## config.mk

```make
export PLATFORM = ihp-sg13g2
export DESIGN_NAME = param_stack_flat
export DESIGN_NICKNAME = d
export VERILOG_FILES = /design/src/rtl/stack_pkg.sv /design/src/rtl/param_stack_if.sv /design/src/rtl/stack_spill_mem.sv /design/src/rtl/param_stack.sv /design/src/flat_wrapper.sv
export SDC_FILE = /design/constraint.sdc
export NUM_CORES = 1
export LEC_CHECK = 0
export BUFFER_PORTS_ARGS = -buffer_cell sg13g2_buf_2
export CORE_MARGIN = 20
export CORE_UTILIZATION = 50
export DETAILED_ROUTE_END_ITERATION = 6
export GPL_ROUTABILITY_DRIVEN = 0
export PLACE_DENSITY_LB_ADDON = 0.05
export SYNTH_ARGS = -nofsm -noshare
export SYNTH_HDL_FRONTEND = slang
export SYNTH_HIERARCHICAL = 1
export SYNTH_SLANG_ARGS = --single-unit
```

## constraint.sdc

```tcl
create_clock -name clk -period 4.6 [get_ports clk]
set_input_delay 0.92 -clock clk [delete_from_list [all_inputs] [get_ports clk]]
set_output_delay 0.92 -clock clk [all_outputs]
set_load 0.02 [all_outputs]
```

## src/rtl/stack_pkg.sv

```systemverilog
// Shared constants and operation encoding for the parametrised data stack.
package stack_pkg;

  localparam int unsigned DEF_WIDTH = 16;
  localparam int unsigned DEF_DEPTH = 16;

  typedef enum logic [2:0] {NOP, PUSH, POP, SWAP, REPL} stack_op_t;

  // Address width that never collapses to zero bits for tiny arrays
  function automatic int unsigned addr_w(input int unsigned n);
    return (n <= 2) ? 1 : $clog2(n);
  endfunction

endpackage

```

## src/rtl/param_stack_if.sv

```systemverilog
// Control/data bundle between the control unit / ALU (master) and the stack (slave).
interface param_stack_if
  import stack_pkg::*;
#(
  parameter int unsigned WIDTH = DEF_WIDTH,
  parameter int unsigned DEPTH = DEF_DEPTH,
  parameter int unsigned CNT_W = $clog2(DEPTH + 1)
);
  logic [WIDTH-1:0] top_in;
  logic [WIDTH-1:0] next_in;
  logic             push;
  logic             pop;
  logic             swap;
  logic             w_tos;
  logic             w_next;
  logic             clr_err;
  logic [WIDTH-1:0] top_out;
  logic [WIDTH-1:0] next_out;
  logic [CNT_W-1:0] depth;
  logic             empty;
  logic             full;
  logic             overflow;
  logic             underflow;

  modport master (
    output top_in, next_in, push, pop, swap, w_tos, w_next, clr_err,
    input  top_out, next_out, depth, empty, full, overflow, underflow
  );

  modport slave (
    input  top_in, next_in, push, pop, swap, w_tos, w_next, clr_err,
    output top_out, next_out, depth, empty, full, overflow, underflow
  );
endinterface

```

## src/rtl/stack_spill_mem.sv

```systemverilog
// Register-file backing store for stack entries below NOS.
// Synchronous write, combinational read; contents are not reset.
module stack_spill_mem #(
  parameter int unsigned WIDTH = 16,
  parameter int unsigned N     = 14,
  parameter int unsigned AW    = 4
) (
  input  logic             clk,
  input  logic             we,
  input  logic [AW-1:0]    waddr,
  input  logic [WIDTH-1:0] wdata,
  input  logic [AW-1:0]    raddr,
  output logic [WIDTH-1:0] rdata
);
  logic [WIDTH-1:0] mem [N];

  always_ff @(posedge clk) begin
    if (we) mem[waddr] <= wdata;
  end

  always_comb begin
    rdata = '0;
    if (32'(raddr) < N) rdata = mem[raddr];
  end
endmodule

```

## src/rtl/param_stack.sv

```systemverilog
// Parametrised data stack: TOS/NOS registers over a DEPTH-2 spill array,
// with occupancy count, full/empty status and sticky overflow/underflow flags.
module param_stack
  import stack_pkg::*;
#(
  parameter int unsigned WIDTH = DEF_WIDTH,
  parameter int unsigned DEPTH = DEF_DEPTH,
  parameter int unsigned CNT_W = $clog2(DEPTH + 1)
) (
  input  logic        clk,
  input  logic        rst,
  param_stack_if.slave bus
);
  localparam int unsigned SPILL_N = DEPTH - 2;
  localparam int unsigned AW      = addr_w(SPILL_N);

  logic [WIDTH-1:0] top_q, top_d;
  logic [WIDTH-1:0] next_q, next_d;
  logic [CNT_W-1:0] depth_q, depth_d;
  logic             ovf_q, unf_q;
  logic             ovf_set, unf_set;
  logic             is_full, is_empty;
  logic             spill_we;
  logic [AW-1:0]    spill_waddr, spill_raddr;
  logic [WIDTH-1:0] spill_rdata;
  stack_op_t        op;

  assign is_full     = (depth_q == CNT_W'(DEPTH));
  assign is_empty    = (depth_q == '0);
  assign spill_waddr = AW'(depth_q - CNT_W'(2));
  assign spill_raddr = AW'(depth_q - CNT_W'(3));

  stack_spill_mem #(
    .WIDTH (WIDTH),
    .N     (SPILL_N),
    .AW    (AW)
  ) u_spill (
    .clk   (clk),
    .we    (spill_we),
    .waddr (spill_waddr),
    .wdata (next_q),
    .raddr (spill_raddr),
    .rdata (spill_rdata)
  );

  // push+pop together is a replace; swap only counts when neither shift is requested
  always_comb begin
    op = NOP;
    if (bus.push && bus.pop) op = REPL;
    else if (bus.push)       op = PUSH;
    else if (bus.pop)        op = POP;
    else if (bus.swap)       op = SWAP;
  end

  always_comb begin
    top_d    = top_q;
    next_d   = next_q;
    depth_d  = depth_q;
    spill_we = 1'b0;
    ovf_set  = 1'b0;
    unf_set  = 1'b0;
    unique case (op)
      PUSH: begin
        if (is_full) begin
          ovf_set = 1'b1;
        end else begin
          next_d   = top_q;
          spill_we = (depth_q >= CNT_W'(2));
          depth_d  = depth_q + CNT_W'(1);
        end
      end
      POP: begin
        if (is_empty) begin
          unf_set = 1'b1;
        end else begin
          top_d   = next_q;
          next_d  = (depth_q >= CNT_W'(3)) ? spill_rdata : '0;
          depth_d = depth_q - CNT_W'(1);
        end
      end
      SWAP: begin
        top_d  = next_q;
        next_d = top_q;
      end
      default: ;
    endcase
    // Direct writes take precedence over whatever the shift/swap produced
    if (bus.w_tos)  top_d  = bus.top_in;
    if (bus.w_next) next_d = bus.next_in;
  end

  always_ff @(posedge clk or negedge rst) begin
    if (!rst) begin
      top_q   <= '0;
      next_q  <= '0;
      depth_q <= '0;
      ovf_q   <= 1'b0;
      unf_q   <= 1'b0;
    end else begin
      top_q   <= top_d;
      next_q  <= next_d;
      depth_q <= depth_d;
      ovf_q   <= ovf_set | (ovf_q & ~bus.clr_err);
      unf_q   <= unf_set | (unf_q & ~bus.clr_err);
    end
  end

  assign bus.top_out   = top_q;
  assign bus.next_out  = next_q;
  assign bus.depth     = depth_q;
  assign bus.empty     = is_empty;
  assign bus.full      = is_full;
  assign bus.overflow  = ovf_q;
  assign bus.underflow = unf_q;
endmodule

```

## src/flat_wrapper.sv

```systemverilog
// flat-port wrapper written by rule: the top's interface ports become plain ports
module param_stack_flat import stack_pkg::*;
#(
  parameter int unsigned WIDTH = DEF_WIDTH,
  parameter int unsigned DEPTH = DEF_DEPTH,
  parameter int unsigned CNT_W = $clog2(DEPTH + 1)
)
  (clk, rst, bus_top_in, bus_next_in, bus_push, bus_pop, bus_swap, bus_w_tos, bus_w_next, bus_clr_err, bus_top_out, bus_next_out, bus_depth, bus_empty, bus_full, bus_overflow, bus_underflow);
  param_stack_if #(.WIDTH(WIDTH), .DEPTH(DEPTH), .CNT_W(CNT_W)) bus_i ();
  input  logic clk;
  input  logic rst;
  input wire logic [$bits(bus_i.top_in)-1:0] bus_top_in;
  input wire logic [$bits(bus_i.next_in)-1:0] bus_next_in;
  input wire logic [$bits(bus_i.push)-1:0] bus_push;
  input wire logic [$bits(bus_i.pop)-1:0] bus_pop;
  input wire logic [$bits(bus_i.swap)-1:0] bus_swap;
  input wire logic [$bits(bus_i.w_tos)-1:0] bus_w_tos;
  input wire logic [$bits(bus_i.w_next)-1:0] bus_w_next;
  input wire logic [$bits(bus_i.clr_err)-1:0] bus_clr_err;
  output wire logic [$bits(bus_i.top_out)-1:0] bus_top_out;
  output wire logic [$bits(bus_i.next_out)-1:0] bus_next_out;
  output wire logic [$bits(bus_i.depth)-1:0] bus_depth;
  output wire logic [$bits(bus_i.empty)-1:0] bus_empty;
  output wire logic [$bits(bus_i.full)-1:0] bus_full;
  output wire logic [$bits(bus_i.overflow)-1:0] bus_overflow;
  output wire logic [$bits(bus_i.underflow)-1:0] bus_underflow;
  assign bus_i.top_in = bus_top_in;
  assign bus_i.next_in = bus_next_in;
  assign bus_i.push = bus_push;
  assign bus_i.pop = bus_pop;
  assign bus_i.swap = bus_swap;
  assign bus_i.w_tos = bus_w_tos;
  assign bus_i.w_next = bus_w_next;
  assign bus_i.clr_err = bus_clr_err;
  assign bus_top_out = bus_i.top_out;
  assign bus_next_out = bus_i.next_out;
  assign bus_depth = bus_i.depth;
  assign bus_empty = bus_i.empty;
  assign bus_full = bus_i.full;
  assign bus_overflow = bus_i.overflow;
  assign bus_underflow = bus_i.underflow;
  param_stack #(.WIDTH(WIDTH), .DEPTH(DEPTH), .CNT_W(CNT_W)) u_core (.clk(clk), .rst(rst), .bus(bus_i));
endmodule
```

==> flow_summary.ini, run 1 <==
[yosys]
ys.flop_type = dfrbpq_1
synth_top_area_cell = dfrbpq_1
netlist.area_leader.share_pct = 53.66
syn-mean-instance-area_um2 = 23.94
synthMostInstantiatedCell = dfrbpq_1
synthCells = 1003
ys_ff_latch = 263
synth_warnings = 5
synthTopCellsByArea = dfrbpq_1, mux2_1, mux4_1, buf_8, a22oi_1
ys_types = 35
post_synth_instance_area_um2 = 24010
synth_seq_area_share_pct = 53.66
synth_commonest_cells = dfrbpq_1, mux2_1, a22oi_1, buf_1, a21oi_1

[run_status]
status = complete, no violations

[clocking]
cts_sinks = 263
cts_root_buf = buf_8
clkLatencyLatePin_ps = 300
cts_tree = built
clk_path_buf_depth = 3
cts_resized = 0
path_clk_slew_ps = 30
cts_max_level = 3
hold_buffers = 0
cts_made_buffers = 42
post-cts-setup-buffers = 0

[floorplan]
die-area_um2 = 67160
n_tap_cell = 0
start_util_pct = 50.92
die_y_um = 259.2
rows = 57
pin_count = 81
coreArea_um2 = 47160
die_w_um = 259.2

[setup_path]
r2r_setup_slack_ps = 1930
crit_chain = and2_1 > xnor2_1 > buf_2 > buf_1 > mux4_1 > nand2b_1 > o21ai_1 > a21oi_1 > nand3b_1 > a21o_1 > a22oi_1 > mux2_1
path_max_fanout = 8
critPathKind = reg2reg
crit_required_ps = 4790
cp_slowest_cell = xnor2_1
crit_path_end_kind = flip-flop
slowest_delay_ps = 600
worstSetupStartpointType = flip-flop
critPathArrivalTime_ps = 2860

[routing]
antenna_left = 0
drt_iter0_drc = 329
vias = 8096
wl_um = 43230
drcViolationCount = 0
wl_per_cell_um = 31.47
via_per_inst = 5.892
dr.pass1.iters = 5

[power]
clockPowerShare_pct = 20.6
pwr-share-comb_pct = 32.6
p_leak_uw = 1.404
peakVddDrop_mv = 12.64
pwr-share-seq_pct = 46.8
switching_share_pct = 25.70
p_int_uw = 7575
power_density_nw_per_um2 = 368.9
p_switching_uw = 2620

[sta]
final_hold_viol_count = 0
min_period_ps = 2674
fmax_mhz = 374.0
final.period_utilization_pct = 58.12
slew_violations = 0
max_slew_margin_pct = 70.84
tightest_slew_ps = 731.2
fin_setup_tns_ps = 0
skew_ps = 6.635
drv_fanout = 0
setup_viol = 0
rsz0062_at_grt = no

[placement]
portBuffers = 80
post_dp_cell_area_um2 = 25610
place_hpwl_um = 33250

[final_layout]
antennaDiodeCount = 0
final_layout_size_suffix_gt1_share_pct = 11.86
final_cell_area_um2 = 27640
area_growth_pct = 15.11
nets = 1408
fillCellCount = 2373

[global_routing]
overflow = 0
grt_max_degree = 9
antenna_found_initial = 0
grt_pass1_vias = 9068
grt_pass1_wl_um = 66150
grt_usage_pct = 8.659

[flow_run]
cap_violations = 0

[hold_path]
hp-class = reg2reg
registers in the layout, summed over array words and instances (netlist names):
register              flops
u_core/u_spill/mem      224
u_core/bus.depth          5
u_core/bus.overflow       1
u_core/bus.underflow      1
u_core/bus.next_out      16
u_core/bus.top_out       16
area by class of cell:
cell class	instances	area (um2)	area share, %
multi-input combinational	586	9203	33.29
inverter	42	232.2	0.8402
tie	224	1626	5.881
clock inverter	1	5.443	0.01969
clock buffer	49	2027	7.332
timing repair buffer	209	1666	6.026
sequential	263	12880	46.61
worst paths after layout:
check,startpoint,to,cells after the start
max reg2reg,u_core/bus.depth[0],u_core/bus.next_out[8],12
min in group asynchronous,rst,u_core/bus.overflow,1
max in group asynchronous,rst,u_core/bus.next_out[10],4
max,u_core/bus.depth[0],u_core/bus.next_out[8],12
min reg2reg,u_core/bus.overflow,u_core/bus.overflow,2
min,u_core/bus.overflow,u_core/bus.overflow,2
critical path, delay by kind of cell, from the launching register on:
family / cells / cell delay [ps]
AOI/OAI and AO/OA: 4 / 440
xor gates and xnor gates: 1 / 600
buffers and inverters: 2 / 560
DFF: 1 / 260
muxes: 2 / 310
and+or+nand+nor: 3 / 380
cells by family after synthesis:
group	synth area share [%]
DFF	53.66
xor gates and xnor gates	0.6650
other	0.03023
muxes	26.26
AOI/OAI and AO/OA	6.414
and+or+nand+nor	4.980
buffers and inverters	7.995
metal layers:
layer | vias up | track usage (%) | wire, um
Metal1 | 4340 | - | -
Metal2 | 3704 | 19.35 | 21580
Metal3 | 52 | 15.59 | 21300
Metal4 | 0 | 0 | 354
Metal5 | - | 0 | 0
per-stage QoR:
step           total power [uW]  util, %  worst slack, ps  cells  hold slack, ps
2_1_floorplan              7347        -             2535   1226           280.4
3_3_place_gp               8105    54.31             1894   1324           290.1
3_5_place_dp               8121    54.31             1872   1324           296.0
4_1_cts                   10240    58.61             1912   1374           304.4
5_1_grt                   10640    58.61             1735   1374           321.3
6_report                  10200    58.61             1926   1374           299.7
cell usage in the layout (no fill, tap or decap), drive strengths merged:
master,Yosys,layout
mux2,264,264
dfrbpq,263,263
buf,111,258
tiehi,1,224
a22oi,59,59
a21oi,45,45
inv,42,43
mux4,39,39
nand2b,36,36
o21ai,26,26
a21o,19,19
nand2,19,19
nand3b,18,18
nor2,18,18
nand3,11,11
nor2b,8,8
nor3,7,7
xor2,6,6
xnor2,5,5
and2,2,2
nor4,2,2
a221oi,1,1
nand4,1,1
power by group through the flow:
stage          Combinational [uW]  Clock, uW  Sequential, uW
5_1_grt                      3590       2190            4860
2_1_floorplan                2650          0            4700
6_report                     3320       2100            4780
3_3_place_gp                 3310          0            4800
3_5_place_dp                 3310          0            4810
4_1_cts                      3340       2110            4790
No activity file was read; power rests on OpenSTA's default activity.
==> run 2, diff against run 1 <==
- clock period: 4.6 -> 2.2 ns (I/O delays scaled with it)
==> run 2 against run 1 <==
  * Non-clock buffer count is 33 higher
  * Global-route usage rose by 0.21 points
  * Die area did not move
  * Wire length grew 3.1%
  * Final area up 2.2%
  * Clock skew increased by 4.3 ps
  * Critical path type unchanged
  * Largest cell class unchanged
  * Highest routed layer unchanged
==> flow_summary.ini, run 2 (synthesis results as in run 1) <==
[setup_path]
crit_required_ps = 2380
r2r-start = u_core/bus.depth[0]
critPathArrivalTime_ps = 2230
reg2regPathDepth = 12
worstSetupStartpointType = flip-flop
timing.rr.end = u_core/bus.next_out[6]
r2r_setup_slack_ps = 150
crit_path_end = u_core/bus.next_out[6]
critPathKind = reg2reg
startpoint = u_core/bus.depth[0]
path_max_fanout = 8
crit_path_end_kind = flip-flop

[sta]
rsz0062_at_grt = no
final.period_utilization_pct = 92.98
setup_viol = 0
tightest_slew_ps = 503.4
fmax_mhz = 488.9
skew_ps = 10.89
drv_fanout = 0
hold_ws_ps = 294.6
max_slew_margin_pct = 79.93
slew_violations = 0
final_hold_viol_count = 0
min_period_ps = 2046
fin_setup_tns_ps = 0

[clocking]
path_clk_slew_ps = 30
clk_path_buf_depth = 3
cts_sinks = 263
cts_root_buf = buf_8
cts_made_buffers = 42
cts_resized = 0
cts_max_level = 3
cts_tree = built
clkLatencyLatePin_ps = 310
hold_buffers = 0
post-cts-setup-buffers = 0

[placement]
dp.cells = 1357
portBuffers = 80
place_hpwl_um = 34540

[routing]
wl_per_cell_um = 31.69
via_per_inst = 5.861
antenna_left = 0
dr.pass1.iters = 4
wl_um = 44590
vias = 8247
drcViolationCount = 0
drt_iter0_drc = 285

[floorplan]
start_util_pct = 50.92
die_w_um = 259.2
die-area_um2 = 67160
die_y_um = 259.2
rows = 57
n_tap_cell = 0
pin_count = 81
coreArea_um2 = 47160

[global_routing]
grt_pass1_wl_um = 67330
grt_max_degree = 9
grt_pass1_vias = 9211
antenna_found_initial = 0
grt_usage_pct = 8.873
overflow = 0

[final_layout]
fillCellCount = 2307
final_layout_size_suffix_gt1_share_pct = 14.14
final_cell_mix = dfrbpq_1, mux2_1, tiehi
layout.cells.non_filler = 1407
final_util_pct = 59.88
largest_reg_flops = 224
area_growth_pct = 17.59
antennaDiodeCount = 0
largest_register = u_core/u_spill/mem
nets = 1441
layout.cells.most_common = dfrbpq_1

[hold_path]
hp-class = in2reg

[power]
p_leak_uw = 1.384
power_uw = 21610
peakVddDrop_mv = 15.58
power_density_nw_per_um2 = 765.4

[run_status]
status = complete, no violations

[flow_run]
cap_violations = 0
[run 2: cell count changes in the layout (fill, tap and decap cells not counted), sizes merged]
cell / previous run / this run
buf: 258 / 291
[run 2: where the power goes]
group          internal, uW  switching (uW)  total [uW]
combinational          3890            3340        7230
sequential             9250             742        9990
clock                  2930            1460        4400
total                 16100            5540       21600
[run 2: how the worst min path moves through the flow]
stage | start | endpoint | slack (ps) | cells after the start
6_report | bus_clr_err | u_core/bus.overflow | 290 | 2
5_1_grt | bus_clr_err | u_core/bus.overflow | 270 | 2
4_1_cts | bus_clr_err | u_core/bus.overflow | 260 | 2
3_5_place_dp | u_core/bus.overflow | u_core/bus.overflow | 290 | 2
3_3_place_gp | u_core/bus.overflow | u_core/bus.overflow | 290 | 2
2_1_floorplan | u_core/u_spill/mem[11][9] | u_core/u_spill/mem[11][9] | 280 | 2
[run 2: worst max-delay path: stages (launching register included)]
cell and delay (ps):
dfrbpq_1 180, buf_1 160, xor2_1 230, buf_8 140, buf_4 150, buf_2 140
mux4_1 110, a22oi_1 110, o21ai_1 190, nand3b_1 160, a21o_1 140, a22oi_1 90
mux2_1 110
[run 2: through the flow]
step	worst slack [ps]	cell area, um2
final	154.5	28240
after floorplan	553.8	25630
after CTS	70.79	28220
after detailed placement	117.8	26190
after global placement	151.9	26190
after global routing	5.950	28240
[run 2: per-layer routing]
layer	wire [um]	vias to the layer above	GRT usage (%)
Metal2	21480	3785	19.06
Metal4	436	0	0.1884
Metal5	0	-	0
Metal1	-	4404	-
Metal3	22670	58	16.44
[run 2: cell type report]
type                            instances  area [um2]  share of cell area (%)
Timing Repair Buffer                  242        2257                   7.993
Inverter                               42       232.2                  0.8225
Clock inverter                          1       5.443                 0.01928
Multi-Input combinational cell        586        9206                   32.60
Tie cell                              224        1626                   5.757
Sequential cell                       263       12880                   45.63
Clock buffer                           49        2027                   7.177
==> run 3, diff against run 2 <==
- CORE_MARGIN: 20 -> not set
==> run 3 against run 2 <==
  * Flip-flop and latch count unchanged
  * Utilization about the same
  * First-iteration DRC count increased by 12%
  * Count of clock-buffer cells in the layout unchanged
  * Worst setup slack improved by 51 ps
  * Clock skew decreased by 2.2 ps
  * Maximum frequency increased by 2.6%
  * Sequential share of layout area about the same
  * Clock power about the same
  * Global-route usage increased by 0.10 points
==> flow_summary.ini, run 3 (synthesis results as in run 1) <==
[run_status]
status = complete, no violations

[floorplan]
die_w_um = 254.2
start_util_pct = 50.92
coreArea_um2 = 47160
pin_count = 81
die_y_um = 254.2
die-area_um2 = 64590
rows = 57
n_tap_cell = 0

[routing]
wirelength_metal2_um = 21570
dr.pass1.iters = 4
wl_um = 43830
wl_metal4_um = 272
vias = 8129
antenna_left = 0
drcViolationCount = 0
via_per_inst = 5.782
wl_per_cell_um = 31.18
drt_iter0_drc = 320
route.top_layer_used = Metal5
wl_metal3_um = 21980

[sta]
slew_violations = 0
skew_ps = 8.665
setup_viol = 0
drv_fanout = 0
rsz0062_at_grt = no
fin_setup_tns_ps = 0
fmax_mhz = 501.4
tightest_slew_ps = 449.2
final_hold_viol_count = 0
min_period_ps = 1994
max_slew_margin_pct = 82.08
final.period_utilization_pct = 90.65

[clocking]
cts_sinks = 263
cts_max_level = 3
cts_made_buffers = 42
path_clk_slew_ps = 30
clk_path_buf_depth = 3
clkLatencyLatePin_ps = 310
cts_tree = built
cts_root_buf = buf_8

[flow_run]
cap_violations = 0

[global_routing]
grt_pass1_vias = 9183
grt_max_degree = 9
overflow = 0
grt_pass1_wl_um = 66610
antenna_found_initial = 0
grt_usage_pct = 8.977

[placement]
place_hpwl_um = 33430
portBuffers = 80
post_dp_cell_area_um2 = 26160

[power]
p_leak_uw = 1.382
power_density_nw_per_um2 = 768.2
peakVddDrop_mv = 28.32

[final_layout]
final_cell_area_um2 = 28230
nets = 1440
antennaDiodeCount = 0
final_layout_size_suffix_gt1_share_pct = 14.65
largest_register = u_core/u_spill/mem
layout.cells.most_common = dfrbpq_1
fillCellCount = 2314
area_growth_pct = 17.57
final_cell_mix = dfrbpq_1, mux2_1, tiehi
largest_reg_flops = 224

[setup_path]
critPathKind = reg2reg
cp_slowest_cell = o21ai_1
crit_required_ps = 2390
critPathArrivalTime_ps = 2180
crit_chain = buf_1 > inv_1 > buf_8 > buf_1 > mux2_1 > a22oi_1 > o21ai_1 > nand3b_1 > a21o_1 > a22oi_1 > mux2_1
startpoint = u_core/bus.depth[0]
path_max_fanout = 8
worstSetupStartpointType = flip-flop
slowest_delay_ps = 270
crit_path_end_kind = flip-flop
r2r_setup_slack_ps = 210
path_buf_inv = 4
critPathTopFamily = buffers and inverters
r2r-start = u_core/bus.depth[0]

[hold_path]
hp-start = bus_clr_err
hp-class = in2reg
## run 3: changes by cell type in the layout (fill, tap and decap cells not counted), sizes merged
cell	delta
buf	-1
## run 3: per-layer routing
layer	GRT usage [%]	vias up
Metal1	-	4409
Metal2	19.87	3671
Metal3	16.26	47
Metal4	0.04685	2
Metal5	0	-
## run 3: path summary, 6_finish.rpt
check                                          end  cells after the start
setup / recovery           u_core/bus.next_out[12]                     11
hold / removal                 u_core/bus.overflow                      2
setup reg to reg           u_core/bus.next_out[12]                     11
hold reg to reg                u_core/bus.overflow                      2
max in group asynchronous   u_core/bus.next_out[6]                      3
min in group asynchronous      u_core/bus.overflow                      1
## run 3: area by class of cell
cell class / instances / area, um2 / share of cell area (%)
Inverter: 42 / 232.2 / 0.8226
Clock inverter: 1 / 5.443 / 0.01928
Timing Repair Buffer: 241 / 2257 / 7.994
Multi-Input combinational cell: 586 / 9203 / 32.59
Tie cell: 224 / 1626 / 5.758
Clock buffer: 49 / 2027 / 7.178
Sequential cell: 263 / 12880 / 45.63
## run 3: power breakdown
group | internal, uW | switching, uW | total (uW)
logic | 3980 | 3310 | 7290
registers | 9250 | 743 | 9990
clock network | 2930 | 1480 | 4410
## run 3: repair_timing
| action | in CTS | in global routing |
|---|---|---|
| setup endpoints to repair | 2 | 1 |
| gates resized for setup | 0 | 0 |
| setup buffers | 1 | 2 |
| hold buffers | 0 | 0 |
| pin swaps | 1 | 0 |
## run 3: per-stage QoR
stage	setup slack, ps	hold slack, ps	util, %	total power (uW)	std cells
floorplan	553.8	280.4	-	15360	1226
global placement	69.24	286.3	55.48	17270	1353
detailed placement	51.08	299.4	55.48	17330	1353
CTS	184.9	265.9	59.84	21820	1404
global route	0.6135	276.3	59.87	22700	1406
finish	205.6	289.6	59.87	21690	1406
